### src/rtl/multiword_add_sequencer.sv
// Multi-precision adder sequencer: drives an external 8-bit add slice one byte per
// cycle (LSB first), chaining the registered carry, then offers the full sum downstream.
module multiword_add_sequencer #(
  parameter  int NBYTES = 4,
  localparam int W      = 8 * NBYTES
) (
  input  logic         clk_i,
  input  logic         rst_ni,
  input  logic         in_valid_i,
  output logic         in_ready_o,
  input  logic [W-1:0] in_a_i,
  input  logic [W-1:0] in_b_i,
  input  logic         in_cin_i,
  output logic [7:0]   add_a_o,
  output logic [7:0]   add_b_o,
  output logic         add_cin_o,
  input  logic [7:0]   add_sum_i,
  input  logic         add_cout_i,
  output logic         out_valid_o,
  input  logic         out_ready_i,
  output logic [W-1:0] out_sum_o,
  output logic         out_cout_o,
  output logic         out_ovf_o,
  output logic         busy_o
);

  localparam int IW = (NBYTES > 1) ? $clog2(NBYTES) : 1;
  localparam logic [IW-1:0] LAST_IDX = IW'(NBYTES - 1);

  typedef enum logic [1:0] {
    IDLE = 2'd0,
    RUN  = 2'd1,
    DONE = 2'd2
  } state_e;

  state_e          state_q, state_d;
  logic [W-1:0]    a_q, a_d;
  logic [W-1:0]    b_q, b_d;
  logic [W-1:0]    sum_q, sum_d;
  logic            carry_q, carry_d;
  logic [IW-1:0]   idx_q, idx_d;
  logic            valid_q, valid_d;
  logic            cout_q, cout_d;
  logic            ovf_q, ovf_d;

  // State and datapath registers; reset aborts any operation in flight.
  always_ff @(posedge clk_i or negedge rst_ni) begin
    if (!rst_ni) begin
      state_q <= IDLE;
      a_q     <= '0;
      b_q     <= '0;
      sum_q   <= '0;
      carry_q <= 1'b0;
      idx_q   <= '0;
      valid_q <= 1'b0;
      cout_q  <= 1'b0;
      ovf_q   <= 1'b0;
    end else begin
      state_q <= state_d;
      a_q     <= a_d;
      b_q     <= b_d;
      sum_q   <= sum_d;
      carry_q <= carry_d;
      idx_q   <= idx_d;
      valid_q <= valid_d;
      cout_q  <= cout_d;
      ovf_q   <= ovf_d;
    end
  end

  // Next-state and datapath update.
  always_comb begin
    state_d = state_q;
    a_d     = a_q;
    b_d     = b_q;
    sum_d   = sum_q;
    carry_d = carry_q;
    idx_d   = idx_q;
    valid_d = valid_q;
    cout_d  = cout_q;
    ovf_d   = ovf_q;
    case (state_q)
      IDLE: begin
        if (in_valid_i) begin
          a_d     = in_a_i;
          b_d     = in_b_i;
          carry_d = in_cin_i;
          idx_d   = '0;
          sum_d   = '0;
          state_d = RUN;
        end else begin
          state_d = IDLE;
        end
      end
      RUN: begin
        for (int i = 0; i < NBYTES; i++) begin
          if (idx_q == IW'(i)) begin
            sum_d[8*i +: 8] = add_sum_i;
          end else begin
            sum_d[8*i +: 8] = sum_q[8*i +: 8];
          end
        end
        carry_d = add_cout_i;
        if (idx_q == LAST_IDX) begin
          // Overflow judged on the captured operand signs, not the live inputs.
          idx_d   = '0;
          cout_d  = add_cout_i;
          ovf_d   = (a_q[W-1] == b_q[W-1]) && (add_sum_i[7] != a_q[W-1]);
          valid_d = 1'b1;
          state_d = DONE;
        end else begin
          idx_d   = idx_q + IW'(1'b1);
        end
      end
      DONE: begin
        if (out_ready_i) begin
          valid_d = 1'b0;
          state_d = IDLE;
        end else begin
          valid_d = 1'b1;
        end
      end
      default: begin
        state_d = IDLE;
        valid_d = 1'b0;
      end
    endcase
  end

  // Slice operand mux: current byte in RUN, quiet zero otherwise.
  always_comb begin
    add_a_o   = 8'd0;
    add_b_o   = 8'd0;
    add_cin_o = 1'b0;
    if (state_q == RUN) begin
      add_cin_o = carry_q;
      for (int i = 0; i < NBYTES; i++) begin
        if (idx_q == IW'(i)) begin
          add_a_o = a_q[8*i +: 8];
          add_b_o = b_q[8*i +: 8];
        end else begin
          add_a_o = add_a_o;
          add_b_o = add_b_o;
        end
      end
    end else begin
      add_cin_o = 1'b0;
    end
  end

  assign in_ready_o  = (state_q == IDLE);
  assign busy_o      = (state_q == RUN) || (state_q == DONE);
  assign out_valid_o = valid_q;
  assign out_sum_o   = sum_q;
  assign out_cout_o  = cout_q;
  assign out_ovf_o   = ovf_q;

endmodule

### config.mk
export PLATFORM = asap7
export DESIGN_NAME = multiword_add_sequencer
export DESIGN_NICKNAME = d
export VERILOG_FILES = /design/src/rtl/multiword_add_sequencer.sv
export SDC_FILE = /design/constraint.sdc
export NUM_CORES = 1
export LEC_CHECK = 0
export BUFFER_PORTS_ARGS = -buffer_cell BUFx2_ASAP7_75t_R
export CORE_MARGIN = 1
export CORE_UTILIZATION = 40
export CORNER = BC
export DETAILED_ROUTE_END_ITERATION = 8
export PLACE_DENSITY = 0.66
export SLEW_MARGIN = 20
export SYNTH_ARGS = -nofsm -noshare
export SYNTH_HDL_FRONTEND = slang
export SYNTH_SLANG_ARGS = --single-unit
export TNS_END_PERCENT = 100
### constraint.sdc
# times in ps, capacitances in fF
create_clock -name clk_i -period 160 [get_ports clk_i]
set_input_delay 32 -clock clk_i [delete_from_list [all_inputs] [get_ports clk_i]]
set_output_delay 32 -clock clk_i [all_outputs]
set_load 0.5 [all_outputs]
======== Word-level counts from Yosys, hierarchy flattened ========
Cells that the tools add are included.
cells by class
  $add $sub $neg .......................... 1
  equality and inequality tests ........... 13
  multiplexer cells ....................... 29
  bitwise logic cells ..................... 1
  reductions and logical operators ........ 14
operator list
  operator                                       number
  2-to-1 mux 8 bit                               14
  one-hot mux 32 bit (2 select lines)            1
  2-to-1 mux 32 bit                              1
  inequality test 2 bit, second input constant   6
  AND reduction 3 bit                            4
  AND reduction 2 bit                            5
  2-to-1 mux 2 bit                               4
  == test 2 bit, second input constant           3
  one-hot mux 2 bit (3 select lines)             1
  2-to-1 mux 1 bit                               5
  == test 2 x 1 -> 1 bit, second input constant  2
  logical NOT 2 bit                              2
  one-hot mux 2 bit (2 select lines)             1
  one-hot mux 1 bit (3 select lines)             1
  adder 2 x 1 -> 2 bit, second input constant    1
  one-hot mux 1 bit (2 select lines)             1
  nonzero test 2 bit                             1
  == test 1 bit                                  1
  logical AND 1 bit                              1
  logical OR 1 bit                               1
  inequality test 1 bit                          1
  inverter 1 bit                                 1
word-level totals
  bits in registers ....................... 104
  bits of input ports ..................... 78
  logic and storage cells ................. 70

======== Depth between registers and ports, before layout ========
Gate-level depths: netlist of run 1.
  word-level depth ........................ 6
  mapped depth ............................ 7

======== Least setup slack after synthesis of run 1 ========
OpenSTA, ideal clock, no wires.
  path kind ............................... reg2out
  from .................................... reg idx_q[0]
  to ...................................... out add_a_o[4]
  data arrival time ....................... 141.3 ps
  data required time ...................... 128.0 ps
  setup slack ............................. -13.3 ps
  stages on the path, launching flop included .. 6
  cell sequence ........................... DFFASRHQNx1 BUFx2 BUFx3 BUFx2 OA211x2 OA21x2
on the way
  longest elaborated chain between the ends .. 6
RTL lines
  element                         line  text
  from (decl)                     41    logic [IW-1:0] idx_q, idx_d;
  from (signal assigned)          64    idx_q <= idx_d;
  logical NOT 2 bit               138   if (idx_q == IW'(i)) begin
  2-to-1 mux 8 bit (3 in series)  138
  2-to-1 mux 8 bit *              138
  2-to-1 mux 8 bit *              135   if (state_q == RUN) begin
  to (decl)                       14    output logic [7:0] add_a_o,
Every way passes the cells marked *; elsewhere a longest branch is shown, timed or not.

======== Worst setup path after layout of run 1 ========
  from .................................... reg idx_q[0]
  to ...................................... out add_a_o[6]
The elaborated chain is that of the path after synthesis.

==> impl_metrics.env, run 1 <==
export IMPL_max_cap_violations=0
export IMPL_grt_max_degree=25
export IMPL_peakVddDrop_mv=12.5
export IMPL_async_reset_ff_share_pct=100
export IMPL_htreeDepth=3
export IMPL_worstSkewPairLatency_ps=50
export IMPL_synthDistinctLibCells=28
export IMPL_yosys_most_used_dff="DFFASRHQNx1"
export IMPL_failed_checks="setup timing"
export IMPL_criticalPathCategory="flop to primary output"
export IMPL_final_cell_area_um2=107
export IMPL_ioPinCount=132
export IMPL_end_kind="primary output"
export IMPL_hold_violations=0
export IMPL_tns_ps=-2529
export IMPL_drt_first_pass_iters=4
export IMPL_slowest_stage="DFFASRHQNx1"
export IMPL_path_clk_slew_ps=24
export IMPL_portBuffers=131
export IMPL_root_buffer="BUFx4"
export IMPL_cts_buffers=9
export IMPL_post_route_min_period_ps=233
export IMPL_p_leak_nw=53.9
export IMPL_placedCellCount=837
export IMPL_drt_iter0_markers=119
export IMPL_crit_fanout=12
export IMPL_outcome="complete, but fails checks"
export IMPL_grt_overflow=0
export IMPL_place_ws_ps=-22.3
export IMPL_start_kind="flop"
export IMPL_gp_congestion=0.571
export IMPL_synthCells=508
export IMPL_synth_seq_cells=104
export IMPL_drc=0
export IMPL_critPathRequiredTime_ps=128
export IMPL_clock_sinks=104
export IMPL_fmax_mhz=4290
export IMPL_tightest_slew_ps=46.5
export IMPL_fin_ws_ps=-73.1
export IMPL_synth_yosys_warnings=1
export IMPL_post_drt_wl_per_cell_um=2.03
export IMPL_drive_above_1_share_pct=43.4
export IMPL_seq_area_frac_synth_pct=53.1
export IMPL_crit_chain="BUFx6f, BUFx3, OA211x2, OA21x2, BUFx2"
export IMPL_cts_path_max_buffers=2
export IMPL_ant_nets=0
export IMPL_viasPerCell=6.40
export IMPL_syn_area_um2=74.3
export IMPL_synth_top_cells_by_count="DFFASRHQNx1, AO21x1, INVx1"
export IMPL_stdcell_count=981
export IMPL_finalSetupViolations=119
export IMPL_p_per_area_nw_per_um2=53000
export IMPL_synth_avg_cell_area_um2=0.146
export IMPL_grt_pass1_wl_mm=2.97
export IMPL_grt_usage_pct=9.66
export IMPL_start_util_pct=40.6
export IMPL_slowest_delay_ps=49
export IMPL_grt_pass1_vias=5888
export IMPL_die_area_um2=244
export IMPL_fp_dieW_um=15.6
export IMPL_finalPower_mw=5.66
export IMPL_core_um2=183
export IMPL_min_period_over_period_pct=146
export IMPL_cts_tree="done"
export IMPL_hold_worst_slack_ps=2.15
export IMPL_area_delta_synth_final_pct=43.8
export IMPL_yosysMostFrequentCell="DFFASRHQNx1"
export IMPL_synth_area_top_cells="DFFASRHQNx1, AO21x1, NOR2x1"
export IMPL_placed_area_um2=91.4
export IMPL_hpwl_mm=1.29
export IMPL_netlist_area_leader_share_pct=53.1
export IMPL_cp_arrival_ps=201
export IMPL_dr_total_vias=6276
export IMPL_fin_util_pct=58.4
export IMPL_yosysTopAreaCell="DFFASRHQNx1"
export IMPL_die_h_um=15.6
export IMPL_diodes=0
export IMPL_drv_slew=0
export IMPL_routed_wl_mm=1.99
export IMPL_finalNetCount=954
export IMPL_rows=50
export IMPL_slew_headroom_pct=85.5
export IMPL_worst_clock_skew_ps=3.25
export IMPL_rsz0062_at_grt="true"
export IMPL_hp_class="input pin to flop"
[area by class of cell]
class	instances	area, um^2
multi-input combinational	295	29.0
tap	100	2.92
tie	104	4.55
sequential	104	39.4
timing repair buffer	289	25.7
inverter	72	3.24
fill	908	76.2
clock inverter	5	0.437
clock buffer	11	1.39
timing repair inverter	1	0.0875
[sequential cells by signal (all words and copies together), names as in the netlist]
name	flops
carry_q	1
state_q	2
b_q	32
out_ovf_o	1
a_q	32
out_cout_o	1
out_sum_o	32
idx_q	2
out_valid_o	1
[what timing repair did]
item / in CTS / in global routing
setup buffers: 17 / 0
hold buffers: 74 / 19
resized for setup: 84 / 5
hold endpoints to repair: 92 / 19
pin swaps: 72 / 5
setup endpoints to repair: 120 / 121
gates cloned: 17 / 2
[power by group]
part / total [mW] / internal (mW) / switching, mW
Clock: 0.592 / 0.241 / 0.351
Combinational: 3.22 / 1.82 / 1.40
Sequential: 1.85 / 1.53 / 0.322
[routing by layer]
metal / GRT usage (%) / routed length, um
M7: 0 / 0
M6: 0 / 0
M5: 2.63 / 56
M4: 3.16 / 237
M3: 20.1 / 1030
M2: 21.2 / 665
[cell usage in the layout, fill, tap and decap left out, types with 2 or more instances in the layout]
| cell type | count |
|---|---|
| BUFx2 | 213 |
| BUFx4 | 10 |
| TIEHIx1 | 104 |
| NAND2x1 | 33 |
| AO21x2 | 8 |
| NOR2x2 | 4 |
| AND3x1 | 23 |
| BUFx3 | 36 |
| AO21x1 | 77 |
| AO22x1 | 2 |
| NOR2x1 | 62 |
| OA211x2 | 32 |
| INVx3 | 3 |
| INVx1 | 69 |
| AND2x4 | 4 |
| AO32x1 | 16 |
| BUFx12 | 2 |
| AND3x4 | 4 |
| BUFx4f | 4 |
| OA21x2 | 16 |
| OR3x1 | 2 |
| INVx4 | 3 |
| DFFASRHQNx1 | 104 |
| OAI21x1 | 5 |
| INVx5 | 2 |
| BUFx6f | 23 |
| BUFx12f | 12 |
| NAND2x2 | 2 |
[critical path, delay by kind of cell (launching register included)]
family,cells,cell delay (ps)
compound gates,2,44
buf+inv,3,56
flops,1,49
[path summary, 6_finish.rpt]
path / to / startpoint / slack (ps) / depth (start not counted)
max: add_a_o[6] / idx_q[0] / -73 / 5
min reg2reg: out_ovf_o / out_ovf_o / 40 / 1
max in group asynchronous: a_q[31] / rst_ni / 122 / 3
min in group asynchronous: a_q[28] / rst_ni / 13 / 3
max reg2reg: out_cout_o / idx_q[0] / -29 / 7
min: b_q[22] / in_b_i[22] / 2 / 3
[kinds of logic after synthesis]
logic type	synth area share, %
buffers and inverters	8.87
XOR/XNOR	0.216
flip-flops	53.1
other	0.0589
AND/OR/NAND/NOR	16.4
AO/OA/AOI/OAI	21.4
Power figures use the tool's default switching activity.
==> run 2: changes to the inputs <==
--- a/config.mk
+++ b/config.mk
@@ -7,10 +7,11 @@
 export LEC_CHECK = 0
 export BUFFER_PORTS_ARGS = -buffer_cell BUFx2_ASAP7_75t_R
 export CORE_MARGIN = 1
-export CORE_UTILIZATION = 40
+export CORE_UTILIZATION = 41
 export CORNER = BC
 export DETAILED_ROUTE_END_ITERATION = 8
-export PLACE_DENSITY = 0.66
+export PLACE_DENSITY = 0.67
+export REMOVE_ABC_BUFFERS = 1
 export SLEW_MARGIN = 20
 export SYNTH_ARGS = -nofsm -noshare
 export SYNTH_HDL_FRONTEND = slang
==> run 2 against run 1 <==
The flow still finishes with violations (setup timing). Die area is 2.1% lower. Cell count down 0.92%. Highest routed layer unchanged. Clock skew down 0.081 ps. Largest power group unchanged. Worst setup slack lost 0.83 ps. Final area rose by 3.0%. Worst hold slack better by 0.71 ps. Fmax shrank 0.35%. Clock power is 11% higher. Critical endpoint is now add_a_o[3]. Non-clock buffer count shrank 8. Wire length is 5.9% lower. Largest cell class unchanged. Sequential power rose by 4%. Count of clock-buffer cells in the layout rose by 3.
==> impl_metrics.env, run 2 (synthesis results as in run 1) <==
export IMPL_outcome="complete, but fails checks"
export IMPL_failed_checks="setup timing"
export IMPL_crit_end="add_a_o[3]"
export IMPL_most_common_layout_cells="BUFx2, DFFASRHQNx1, TIEHIx1"
export IMPL_gp_congestion=0.585
export IMPL_drc=0
export IMPL_cp_arrival_ps=202
export IMPL_p_leak_nw=57.3
export IMPL_start_kind="flop"
export IMPL_rsz0062_at_grt="true"
export IMPL_reg2reg_setup_slack_ps=-44
export IMPL_tightest_slew_ps=45.5
export IMPL_tns_ps=-4467
export IMPL_diodes=0
export IMPL_slowest_stage="DFFASRHQNx1"
export IMPL_crit_chain="BUFx3, BUFx12f, NAND2x1, OA211x2, OA21x2, BUFx2"
export IMPL_core_um2=177
export IMPL_worstSkewPairLatency_ps=49
export IMPL_slew_headroom_pct=85.8
export IMPL_area_delta_synth_final_pct=48.1
export IMPL_drv_slew=0
export IMPL_slowest_delay_ps=46
export IMPL_finalNetCount=947
export IMPL_post_route_min_period_ps=234
export IMPL_start_util_pct=41.9
export IMPL_worst_clock_skew_ps=3.17
export IMPL_ant_nets=0
export IMPL_die_h_um=15.5
export IMPL_criticalPathCategory="flop to primary output"
export IMPL_p_per_area_nw_per_um2=54500
export IMPL_viasPerCell=6.41
export IMPL_critPathRequiredTime_ps=128
export IMPL_hp_class="input pin to flop"
export IMPL_ioPinCount=132
export IMPL_crit_family="buffers and inverters"
export IMPL_grt_pass1_vias=5757
export IMPL_grt_max_degree=29
export IMPL_path_clk_slew_ps=25
export IMPL_routed_wl_mm=1.87
export IMPL_crit_buf_inv=3
export IMPL_peakVddDrop_mv=12.9
export IMPL_cts_tree="done"
export IMPL_cts_path_max_buffers=2
export IMPL_grt_usage_pct=9.15
export IMPL_dr_total_vias=6235
export IMPL_max_cap_violations=0
export IMPL_final_cell_area_um2=110
export IMPL_min_period_over_period_pct=146
export IMPL_path_depth=6
export IMPL_drt_iter0_markers=176
export IMPL_regToRegEndpoint="out_sum_o[7]"
export IMPL_portBuffers=131
export IMPL_hold_violations=0
export IMPL_fmax_mhz=4270
export IMPL_nFillCells=895
export IMPL_end_kind="primary output"
export IMPL_htreeDepth=3
export IMPL_hold_worst_slack_ps=2.86
export IMPL_crit_fanout=23
export IMPL_drive_above_1_share_pct=48.6
export IMPL_crit_start="idx_q[0]"
export IMPL_clock_sinks=104
export IMPL_reg2reg_from="state_q[0]"
export IMPL_placedCellCount=841
export IMPL_root_buffer="BUFx4"
export IMPL_rows=49
export IMPL_final_common_cell="BUFx2"
export IMPL_fin_ws_ps=-74.0
export IMPL_finalSetupViolations=121
export IMPL_r2r_cells=8
export IMPL_fin_util_pct=62.1
export IMPL_die_area_um2=239
export IMPL_grt_overflow=0
export IMPL_drt_first_pass_iters=4
export IMPL_post_drt_wl_per_cell_um=1.92
export IMPL_stdcell_count=972
export IMPL_fp_dieW_um=15.5
export IMPL_hpwl_mm=1.21
export IMPL_placed_area_um2=92.0
export IMPL_grt_pass1_wl_mm=2.82
export IMPL_cts_buffers=9
run 2: how the worst min path moves through the flow:
stage               startpoint       endpoint  slack [ps]  cells after the start
floorplan               rst_ni         a_q[0]          15                      0
global placement        rst_ni  out_sum_o[16]          39                      1
detailed placement      rst_ni  out_sum_o[16]          39                      1
CTS                 in_a_i[24]        a_q[24]           2                      3
global route         in_a_i[8]         a_q[8]        -0.2                      3
finish               in_a_i[8]         a_q[8]           3                      3
run 2: routing by layer:
layer	GRT usage [%]	vias to the layer above	wire (um)
M1	-	2297	-
M2	21.5	3392	659
M3	17.6	475	907
M4	2.56	71	223
M5	3.35	0	78
M6	0	0	0
M7	0	-	0
run 2: layout make-up:
type                       count  area [um^2]  area share, %
clock buffer                  14         1.97           1.79
clock inverter                 2        0.190          0.172
inverter                      72         3.24           2.94
multi-input combinational    297         32.2           29.3
sequential                   104         39.4           35.8
tap                           98         2.86           2.60
tie                          104         4.55           4.14
timing repair buffer         281         25.6           23.2
run 2: where the power goes:
group	switching (mW)	internal [mW]
Sequential	0.391	1.53
Combinational	1.46	1.95
Clock	0.333	0.326
Total	2.18	3.81
run 2: worst min-delay path, stage by stage:
cell    delay (ps)
BUFx2           11
BUFx2           12
AO21x1          14
run 2: timing repair:
action	4_1_cts	5_1_grt
pin swaps	9	38
endpoints found under the hold margin	91	6
setup buffers	7	12
setup endpoints to repair	92	120
hold buffers	74	6
gates cloned	5	13
gates resized for setup	44	98
run 2: metrics by stage:
| stage | power, mW | setup WS (ps) |
|---|---|---|
| floorplan | 3.88 | -167 |
| global placement | 4.49 | -15.1 |
| detailed placement | 4.52 | -16.1 |
| CTS | 5.46 | -69.3 |
| global route | 6.19 | -81.7 |
| finish | 5.99 | -74.0 |
==> run 3: changes to the inputs <==
--- a/config.mk
+++ b/config.mk
@@ -6,11 +6,12 @@
 export NUM_CORES = 1
 export LEC_CHECK = 0
 export BUFFER_PORTS_ARGS = -buffer_cell BUFx2_ASAP7_75t_R
+export CORE_ASPECT_RATIO = 1.25
 export CORE_MARGIN = 1
-export CORE_UTILIZATION = 41
+export CORE_UTILIZATION = 50
 export CORNER = BC
 export DETAILED_ROUTE_END_ITERATION = 8
-export PLACE_DENSITY = 0.67
+export PLACE_DENSITY = 0.78
 export REMOVE_ABC_BUFFERS = 1
 export SLEW_MARGIN = 20
 export SYNTH_ARGS = -nofsm -noshare
==> run 3 against run 2 <==
The flow still finishes with violations (setup timing). Fmax increased by 0.61%. Via count decreased by 0.91%. Critical path type unchanged. Largest power group unchanged. First-iteration DRC count decreased by 31%. Worst hold slack got worse by 1.2 ps.
==> impl_metrics.env, run 3 (synthesis results as in run 1) <==
export IMPL_outcome="complete, but fails checks"
export IMPL_failed_checks="setup timing"
export IMPL_placedCellCount=837
export IMPL_drc=0
export IMPL_worstSkewPairLatency_ps=48
export IMPL_grt_pass1_vias=5949
export IMPL_start_util_pct=50.7
export IMPL_root_buffer="BUFx4"
export IMPL_cts_tree="done"
export IMPL_grt_usage_pct=11.2
export IMPL_criticalPathCategory="flop to primary output"
export IMPL_crit_fanout=5
export IMPL_core_um2=147
export IMPL_m3WireLength_um=998
export IMPL_hpwl_mm=1.14
export IMPL_hold_worst_slack_ps=1.65
export IMPL_post_route_min_period_ps=233
export IMPL_max_cap_violations=0
export IMPL_final_cell_area_um2=110
export IMPL_p_per_area_nw_per_um2=54800
export IMPL_place_ws_ps=-20.9
export IMPL_hp_class="input pin to flop"
export IMPL_stdcell_count=965
export IMPL_drv_slew=0
export IMPL_die_h_um=15.6
export IMPL_htreeDepth=3
export IMPL_start_kind="flop"
export IMPL_slew_headroom_pct=73.9
export IMPL_hold_violations=0
export IMPL_grt_overflow=0
export IMPL_diodes=0
export IMPL_placed_area_um2=91.9
export IMPL_post_drt_wl_per_cell_um=1.95
export IMPL_grt_max_degree=49
export IMPL_routed_wl_mm=1.88
export IMPL_finalSetupViolations=122
export IMPL_fin_ws_ps=-72.5
export IMPL_drive_above_1_share_pct=47.2
export IMPL_finalNetCount=938
export IMPL_portBuffers=131
export IMPL_p_leak_nw=57.4
export IMPL_min_period_over_period_pct=145
export IMPL_worst_clock_skew_ps=2.85
export IMPL_clock_sinks=104
export IMPL_critPathRequiredTime_ps=128
export IMPL_area_delta_synth_final_pct=47.7
export IMPL_final_common_cell="BUFx2"
export IMPL_end_kind="primary output"
export IMPL_fin_util_pct=74.8
export IMPL_finalPower_mw=6.01
export IMPL_cts_buffers=9
export IMPL_wl_m4_um=231
export IMPL_ioPinCount=132
export IMPL_grt_pass1_wl_mm=2.91
export IMPL_dr_total_vias=6178
export IMPL_drt_first_pass_iters=4
export IMPL_cp_arrival_ps=201
export IMPL_drt_iter0_markers=121
export IMPL_fp_dieW_um=12.9
export IMPL_tns_ps=-2730
export IMPL_rows=50
export IMPL_ant_nets=0
export IMPL_fmax_mhz=4300
export IMPL_peakVddDrop_mv=21.7
export IMPL_die_area_um2=202
export IMPL_gp_congestion=0.559
export IMPL_most_common_layout_cells="BUFx2, DFFASRHQNx1, TIEHIx1"
export IMPL_path_clk_slew_ps=22
export IMPL_reg2reg_setup_slack_ps=-24
export IMPL_rsz0062_at_grt="true"
export IMPL_viasPerCell=6.40
export IMPL_cts_path_max_buffers=2
export IMPL_tightest_slew_ps=83.4
export IMPL_wl_m2_um=587
==> run 3: changes by cell type in the layout (fill, tap and decap cells not counted), sizes merged <==
cell and change:
BUF -10, INV +1
==> run 3: repair_timing <==
| item | in CTS | in global routing |
|---|---|---|
| endpoints found under the setup margin | 110 | 121 |
| gates resized for setup | 95 | 39 |
| hold buffers | 68 | 3 |
| pin swaps | 39 | 21 |
| endpoints found under the hold margin | 76 | 5 |
| gates cloned | 17 | 5 |
| setup buffers | 15 | 8 |
==> run 3: worst max-delay path, cell delays in order (launching register included) <==
cell and delay [ps]:
DFFASRHQNx1 49, BUFx3 21, BUFx6f 17, NAND2x1 7, OA211x2 26, OA21x2 18, BUFx2 13
==> run 3: area by class of cell <==
class,count,area (um^2)
Clock buffer,13,1.68
Clock inverter,3,0.262
Fill cell,633,36.9
Inverter,72,3.21
Multi-Input combinational cell,297,31.8
Sequential cell,104,39.4
Tap cell,100,2.92
Tie cell,104,4.55
Timing Repair Buffer,272,25.9
==> run 3: per-layer routing <==
layer / global-route usage (%) / vias up / part of all wire (%)
M1: - / 2279 / -
M2: 24.6 / 3339 / 31
M3: 24.0 / 495 / 53
M4: 2.87 / 65 / 12
M5: 3.27 / 0 / 3.4
M6: 0 / 0 / 0
M7: 0 / - / 0
==> run 3: final timing paths <==
kind                        startpoint       endpoint  cells past startpoint
max                           idx_q[0]     add_a_o[0]                      6
min                        out_ready_i    out_valid_o                      3
max reg2reg                 state_q[0]        a_q[20]                      8
min reg2reg                  out_ovf_o      out_ovf_o                      1
max in group asynchronous       rst_ni        b_q[19]                      3
min in group asynchronous       rst_ni  out_sum_o[20]                      3
==> run 3: power breakdown <==
group / switching [mW] / internal, mW
logic: 1.48 / 2.02
clock network: 0.327 / 0.273
registers: 0.380 / 1.53
